`config.mk`:
```
export PLATFORM = asap7
export DESIGN_NAME = euclid_array_top
export DESIGN_NICKNAME = d
export VERILOG_FILES = /design/src/rtl/euclid_array_top.sv
export SDC_FILE = /design/constraint.sdc
export NUM_CORES = 2
export LEC_CHECK = 0
export ABC_CLOCK_PERIOD_IN_PS = 1160
export BUFFER_PORTS_ARGS = -buffer_cell BUFx4_ASAP7_75t_R
export CAP_MARGIN = 20
export CORE_ASPECT_RATIO = 0.5
export CORE_UTILIZATION = 25
export CORNER = BC
export DETAILED_ROUTE_END_ITERATION = 8
export HOLD_SLACK_MARGIN = 2.0
export REMOVE_ABC_BUFFERS = 1
export SYNTH_ARGS = -nofsm -noshare
export SYNTH_HDL_FRONTEND = slang
export SYNTH_SLANG_ARGS = --single-unit
export TNS_END_PERCENT = 10
```
`constraint.sdc`:
```
# times in ps, capacitances in fF
create_clock -name clk -period 1160 [get_ports clk]
set_input_delay 116 -clock clk [delete_from_list [all_inputs] [get_ports clk]]
set_output_delay 116 -clock clk [all_outputs]
set_load 0.5 [all_outputs]
```
`src/rtl/euclid_array_top.sv`:
```
// Avalon-MM point-pair distance accelerator; EUCLID_SQRT_EN makes RESULT floor(sqrt(dist^2)).
// Latency: reads 1 cycle; runs take 4 cycles per enabled and 1 per masked channel, plus FINISH. Waitrequest is tied 0.
module euclid_array_top #(
  parameter int NUM_CH  = 4,
  parameter int COORD_W = 16,
  parameter int ADDR_W  = 6
) (
  input  logic              clk,
  input  logic              reset,
  input  logic              slaveread,
  input  logic [ADDR_W-1:0] slaveaddress,
  input  logic              slavewrite,
  input  logic [31:0]       slavewritedata,
  output logic              slavereaddatavalid,
  output logic              slavewaitrequest,
  output logic [31:0]       slavereaddata,
  output logic              irq
);

  localparam int AW  = 2*COORD_W+3;
  localparam int CHW = (NUM_CH > 1) ? $clog2(NUM_CH) : 1;
  localparam logic [CHW-1:0] LAST_CH = CHW'(NUM_CH-1);
`ifdef EUCLID_SQRT_EN
  localparam int NIT = (AW+1)/2;
  localparam int CW  = $clog2(NIT);
  localparam logic SQRT_BIT = 1'b1;
`else
  localparam logic SQRT_BIT = 1'b0;
`endif
  localparam logic [31:0] INFO = {15'd0, SQRT_BIT, 8'(COORD_W), 8'(NUM_CH)};

  typedef enum logic [2:0] {IDLE, LOAD, MULX, MULY, WRITE, SKIP, FINISH, SQRT} state_t;

  state_t                    state_q, state_d;
  logic [CHW-1:0]            ch_q, ch_d, ch_nxt;
  logic                      ie_q, ie_d, done_q, done_d, err_q, err_d;
  logic [NUM_CH-1:0]         mask_q, mask_d;
  logic [COORD_W-1:0]        x1_q [NUM_CH], x1_d [NUM_CH];
  logic [COORD_W-1:0]        x2_q [NUM_CH], x2_d [NUM_CH];
  logic [COORD_W-1:0]        y1_q [NUM_CH], y1_d [NUM_CH];
  logic [COORD_W-1:0]        y2_q [NUM_CH], y2_d [NUM_CH];
  logic [31:0]               res_q [NUM_CH], res_d [NUM_CH];
  logic signed [COORD_W:0]   dx_q, dx_d, dy_q, dy_d, mul_op;
  logic signed [2*COORD_W+1:0] prod;
  logic [AW-1:0]             acc_q, acc_d;
  logic                      rvalid_q, rvalid_d, irq_q, irq_d;
  logic [31:0]               rdata_q, rdata_d;
`ifdef EUCLID_SQRT_EN
  logic [2*NIT-1:0]          rad_q, rad_d;
  logic [NIT-1:0]            root_q, root_d;
  logic [NIT+1:0]            rem_q, rem_d, rem_sh, trial;
  logic [CW-1:0]             cnt_q, cnt_d;
`else
  logic [63:0]               acc_ext;
`endif

  logic [ADDR_W-4:0] blk;
  logic [2:0]        off;
  logic              busy, ctl_sel, start, err_set;
  logic              unused_wd;

  assign blk     = slaveaddress[ADDR_W-1:3];
  assign off     = slaveaddress[2:0];
  assign ctl_sel = (blk == '0);
  assign busy    = (state_q != IDLE);
  assign ch_nxt  = ch_q + CHW'(1);
  assign mul_op  = (state_q == MULY) ? dy_q : dx_q;
  assign prod    = mul_op * mul_op;
  assign unused_wd = ^slavewritedata;

  always_comb begin
    state_d = state_q;  ch_d = ch_q;
    ie_d = ie_q;  mask_d = mask_q;
    x1_d = x1_q;  x2_d = x2_q;  y1_d = y1_q;  y2_d = y2_q;  res_d = res_q;
    dx_d = dx_q;  dy_d = dy_q;  acc_d = acc_q;
    start = 1'b0;  err_set = 1'b0;
    done_d = done_q;  err_d = err_q;
`ifdef EUCLID_SQRT_EN
    rad_d = rad_q;  root_d = root_q;  rem_d = rem_q;  cnt_d = cnt_q;
    rem_sh = {rem_q[NIT-1:0], rad_q[2*NIT-1 -: 2]};
    trial  = {root_q, 2'b01};
`else
    acc_ext = 64'(acc_q);
`endif

    // Coordinates and mask are frozen while a run is in flight.
    if (slavewrite) begin
      if (ctl_sel) begin
        case (off)
          3'd0: begin
            ie_d = slavewritedata[1];
            if (slavewritedata[0]) begin
              if (busy) err_set = 1'b1;
              else      start   = 1'b1;
            end
          end
          3'd1: begin
            if (slavewritedata[1]) done_d = 1'b0;
            if (slavewritedata[2]) err_d  = 1'b0;
          end
          3'd2: begin
            if (busy) err_set = 1'b1;
            else      mask_d  = slavewritedata[NUM_CH-1:0];
          end
          default: ;
        endcase
      end
      for (int c = 0; c < NUM_CH; c++) begin
        if (blk == (ADDR_W-3)'(c+1) && off < 3'd4) begin
          if (busy) err_set = 1'b1;
          else begin
            case (off)
              3'd0:    x1_d[c] = slavewritedata[COORD_W-1:0];
              3'd1:    x2_d[c] = slavewritedata[COORD_W-1:0];
              3'd2:    y1_d[c] = slavewritedata[COORD_W-1:0];
              default: y2_d[c] = slavewritedata[COORD_W-1:0];
            endcase
          end
        end
      end
    end
    if (err_set) err_d = 1'b1;

    case (state_q)
      IDLE: if (start) begin
        ch_d    = '0;
        state_d = mask_q[0] ? LOAD : SKIP;
      end
      LOAD: begin
        dx_d = {x1_q[ch_q][COORD_W-1], x1_q[ch_q]} - {x2_q[ch_q][COORD_W-1], x2_q[ch_q]};
        dy_d = {y1_q[ch_q][COORD_W-1], y1_q[ch_q]} - {y2_q[ch_q][COORD_W-1], y2_q[ch_q]};
        state_d = MULX;
      end
      MULX: begin
        acc_d   = {1'b0, prod};
        state_d = MULY;
      end
      MULY: begin
        acc_d = acc_q + {1'b0, prod};
`ifdef EUCLID_SQRT_EN
        rad_d   = (2*NIT)'(acc_d);
        root_d  = '0;
        rem_d   = '0;
        cnt_d   = '0;
        state_d = SQRT;
`else
        state_d = WRITE;
`endif
      end
`ifdef EUCLID_SQRT_EN
      // Restoring square root, one result bit (two radicand bits) per cycle.
      SQRT: begin
        rad_d = rad_q << 2;
        cnt_d = cnt_q + CW'(1);
        if (rem_sh >= trial) begin
          rem_d  = rem_sh - trial;
          root_d = {root_q[NIT-2:0], 1'b1};
        end else begin
          rem_d  = rem_sh;
          root_d = {root_q[NIT-2:0], 1'b0};
        end
        if (cnt_q == CW'(NIT-1)) state_d = WRITE;
      end
`endif
      WRITE, SKIP: begin
        if (state_q == WRITE) begin
`ifdef EUCLID_SQRT_EN
          res_d[ch_q] = 32'(root_q);
`else
          res_d[ch_q] = (|acc_ext[63:32]) ? 32'hFFFF_FFFF : acc_ext[31:0];
`endif
        end
        if (ch_q == LAST_CH) state_d = FINISH;
        else begin
          ch_d    = ch_nxt;
          state_d = mask_q[ch_nxt] ? LOAD : SKIP;
        end
      end
      FINISH: begin
        done_d  = 1'b1;
        state_d = IDLE;
      end
      default: state_d = IDLE;
    endcase

    rvalid_d = slaveread;
    rdata_d  = '0;
    if (slaveread) begin
      if (ctl_sel) begin
        case (off)
          3'd0:    rdata_d = {30'd0, ie_q, 1'b0};
          3'd1:    rdata_d = {29'd0, err_q, done_q, busy};
          3'd2:    rdata_d = 32'(mask_q);
          3'd3:    rdata_d = INFO;
          default: rdata_d = '0;
        endcase
      end
      for (int c = 0; c < NUM_CH; c++) begin
        if (blk == (ADDR_W-3)'(c+1)) begin
          case (off)
            3'd0:    rdata_d = 32'(x1_q[c]);
            3'd1:    rdata_d = 32'(x2_q[c]);
            3'd2:    rdata_d = 32'(y1_q[c]);
            3'd3:    rdata_d = 32'(y2_q[c]);
            3'd4:    rdata_d = res_q[c];
            default: rdata_d = '0;
          endcase
        end
      end
    end

    irq_d = done_q & ie_q;
  end

  always_ff @(posedge clk or posedge reset) begin
    if (reset) begin
      state_q  <= IDLE;
      ch_q     <= '0;
      ie_q     <= 1'b0;
      done_q   <= 1'b0;
      err_q    <= 1'b0;
      mask_q   <= '0;
      x1_q     <= '{default: '0};
      x2_q     <= '{default: '0};
      y1_q     <= '{default: '0};
      y2_q     <= '{default: '0};
      res_q    <= '{default: '0};
      dx_q     <= '0;
      dy_q     <= '0;
      acc_q    <= '0;
      rvalid_q <= 1'b0;
      rdata_q  <= '0;
      irq_q    <= 1'b0;
`ifdef EUCLID_SQRT_EN
      rad_q    <= '0;
      root_q   <= '0;
      rem_q    <= '0;
      cnt_q    <= '0;
`endif
    end else begin
      state_q  <= state_d;
      ch_q     <= ch_d;
      ie_q     <= ie_d;
      done_q   <= done_d;
      err_q    <= err_d;
      mask_q   <= mask_d;
      x1_q     <= x1_d;
      x2_q     <= x2_d;
      y1_q     <= y1_d;
      y2_q     <= y2_d;
      res_q    <= res_d;
      dx_q     <= dx_d;
      dy_q     <= dy_d;
      acc_q    <= acc_d;
      rvalid_q <= rvalid_d;
      rdata_q  <= rdata_d;
      irq_q    <= irq_d;
`ifdef EUCLID_SQRT_EN
      rad_q    <= rad_d;
      root_q   <= root_d;
      rem_q    <= rem_d;
      cnt_q    <= cnt_d;
`endif
    end
  end

  assign slavereaddatavalid = rvalid_q;
  assign slavereaddata      = rdata_q;
  assign slavewaitrequest   = 1'b0;
  assign irq                = irq_q;

endmodule

```
==> run summary <==
Final Critical Period: 1078 ps
most frequent standard cell in the layout excluding fill and tap cells: NAND2x1_ASAP7_75t_R
wire length of the first global-routing pass: 22140 um
remaining max-slew budget at the tightest pin: -5.905%
H-Tree Depth: 1
critical path's most frequent cell: FAx1_ASAP7_75t_R
largest driver fanout on the critical path: 19
weighted congestion at the end of routability-driven global placement: 0.5793
final clock period utilization by the worst path: 92.97%
startpoint type of the worst setup path: flop
clock latency of the later-clocked register in the worst-skew pair: 78 ps
layout overhead on the synthesized area: 6.403%
total of hold buffers inserted after clock tree synthesis: 0
fin worst setup slack: 81.56 ps
area enclosed by the die boundary: 0.002527 sq mm
R2R Path Start: state_q[0]$_DFFE_PP0P_
source of the critical timing path: state_q[0]$_DFFE_PP0P_
r2r endpoint: acc_q[33]$_DFFE_PP0P_
Slew @ Worst Pin: 338.9 ps
type of the worst setup path: flop to flop
number of cell rows: 125
count of cell types in the netlist: 47
Final Hold Fails: 0
drt drc: 0
First-pass DRT Iterations: 4
instance area at placement: 600.9 sq um
number of max-cap violations: 0
number of I/O pins: 77
Crit-path slowest cell: FAx1_ASAP7_75t_R
pre-CTS setup slack: 83.26 ps
via count of the first global-routing pass: 34830
commonest cells after routing, fill and taps aside: NAND2x1_ASAP7_75t_R, OA21x2_ASAP7_75t_R, DFFASRHQNx1_ASAP7_75t_R, TIEHIx1_ASAP7_75t_R, INVx1_ASAP7_75t_R
post-CTS repair timing setup buffer count: 0
Layout Nets: 4896
maximum number of pins on one net before global-route repair: 113
setup repair after global routing missed its margin: no
initial core utilization: 25.24%
clock sinks: 499
register bit count reported by yosys: 499
Peak Freq: 927.3 MHz
core outline area: 0.002296 sq mm
reg-to-reg slack, setup: 82 ps
Clock Root Buffer: BUFx16f_ASAP7_75t_R
worst path required time: 1226 ps
share of post-route cells with drive strength above 1: 35.85%
ys async rst share: 100.0%
post-detailed-placement half-perimeter wirelength: 10340 um
antenna diode count: 0
CTS buffer count: 28
sum of routed wire length over all layers: 15340 um
last element of the critical path: acc_q[33]$_DFFE_PP0P_
number of vias after detailed routing: 41130
type of the most critical hold path: flop to flop
worst slack on hold paths: 39.27 ps
Congestion Overflow GR: 0
number of nets with antenna violations after routing: 0
Total GRT Usage: 7.059%
Post-Synthesis Cells: 4318
Die H: 36.05 um
Post-Layout Inst Area: 616.8 sq um
dominant synthesized flop cell: DFFASRHQNx1_ASAP7_75t_R
count of buffers inserted at the top-level ports: 59
total setup violations reported at the end of the flow: 0
clock tree from TritonCTS: built
detailed-route vias per instance: 8.140
die width: 70.10 um
Seq/Total Area, Yosys: 32.63%
maximum buffer depth of the clock tree: 3
Starting DRT DRC Count: 1249
combined area of all synthesized cells: 579.7 sq um
share of the core filled with cells: 26.86%
endpoint kind of the worst setup timing path: flop
per-instance average area after synthesis: 0.1343 sq um
number of pins with negative max-slew slack in the final report: 25
CP max stage delay: 97 ps
arrival time reported for the critical path endpoint: 1144 ps
outcome: complete, but fails checks
clock slew at reported path FFs: 14 ps
Resize count post-CTS: 0
yosys synthesis warning count: 1
worst clock skew on the final layout: 14.65 ps
violated checks: max-slew violations
WL per Instance: 3.035 um
worst r2r path cells: 31
flip-flops by register name, summed over array words and instances, names as in the netlist, 2 cells and up:
register and count:
x2_q 64, y1_q 64, y2_q 64, ch_q 2, mask_q 4, state_q 3
x1_q 64, dx_q 17, res_q 128, acc_q 35, dy_q 17, slavereaddata 32
worst min-delay path by stage:
stage | start | endpoint | depth (start not counted)
2_1_floorplan | dy_q[10]$_DFFE_PP0P_ | dy_q[10]$_DFFE_PP0P_ | 1
5_1_grt | dy_q[14]$_DFFE_PP0P_ | dy_q[14]$_DFFE_PP0P_ | 1
4_1_cts | dy_q[14]$_DFFE_PP0P_ | dy_q[14]$_DFFE_PP0P_ | 1
3_5_place_dp | dy_q[14]$_DFFE_PP0P_ | dy_q[14]$_DFFE_PP0P_ | 1
3_3_place_gp | dy_q[16]$_DFFE_PP0P_ | dy_q[16]$_DFFE_PP0P_ | 1
6_report | dy_q[14]$_DFFE_PP0P_ | dy_q[14]$_DFFE_PP0P_ | 1
per-stage QoR:
| step | std cells | TNS [ps] |
|---|---|---|
| 3_3_place_gp | 5000 | 0 |
| 6_report | 5052 | 0 |
| 3_5_place_dp | 5001 | 0 |
| 2_1_floorplan | 4505 | -2049 |
| 5_1_grt | 5052 | 0 |
| 4_1_cts | 5052 | 0 |
logic make-up after synthesis:
| kind of cell | Yosys count | share of synthesized area (%) |
|---|---|---|
| xor gates and xnor gates | 263 | 7.294 |
| and+or+nand+nor | 1255 | 19.22 |
| DFF | 499 | 32.63 |
| buffers and inverters | 790 | 7.641 |
| AOI/OAI and AO/OA | 1202 | 23.73 |
| adders and majority gates | 307 | 9.464 |
| other | 2 | 0.01509 |
cell usage after synthesis (107+ instances only):
library cell | n | area share [%]
OA21x2_ASAP7_75t_R | 504 | 8.9
BUFx2_ASAP7_75t_R | 296 | 3.7
OA211x2_ASAP7_75t_R | 107 | 2.2
XOR2x2_ASAP7_75t_R | 111 | 3.1
DFFASRHQNx1_ASAP7_75t_R | 499 | 33
AO21x1_ASAP7_75t_R | 223 | 3.4
XNOR2x2_ASAP7_75t_R | 145 | 4.0
FAx1_ASAP7_75t_R | 200 | 7.0
AND2x2_ASAP7_75t_R | 236 | 3.6
INVx1_ASAP7_75t_R | 475 | 3.6
MAJx2_ASAP7_75t_R | 107 | 2.4
NAND2x1_ASAP7_75t_R | 649 | 9.8
worst max-delay path: cells and delay by family (launching register included):
kind | cells | cell delay [ps]
XOR/XNOR | 3 | 92
flip-flops | 1 | 92
buffers and inverters | 6 | 107
AO/OA/AOI/OAI | 7 | 162
adder cells (fa/ha/maj) | 6 | 318
AND/OR/NAND/NOR | 9 | 279
routing by layer:
metal / up-vias / global-route usage, % / wire [um]
M7: - / 0 / 0
M5: 2 / 1.036 / 339
M3: 2458 / 14.87 / 7737
M4: 216 / 1.196 / 1479
M1: 14060 / - / -
M2: 24390 / 17.06 / 5775
M6: 0 / 0 / 2
cell type report:
type / count / area, sq um
clock buffer: 40 / 13.92
clock inverter: 11 / 1.968
fill: 9979 / 1680
inverter: 479 / 21.07
multi-input combinational: 3027 / 346.2
sequential: 499 / 189.2
tap: 377 / 10.99
tie: 500 / 21.87
timing repair buffer: 119 / 11.62
Power is not shown: default switching activity piles up to over one toggle a cycle in this logic, so the estimate is an artifact.
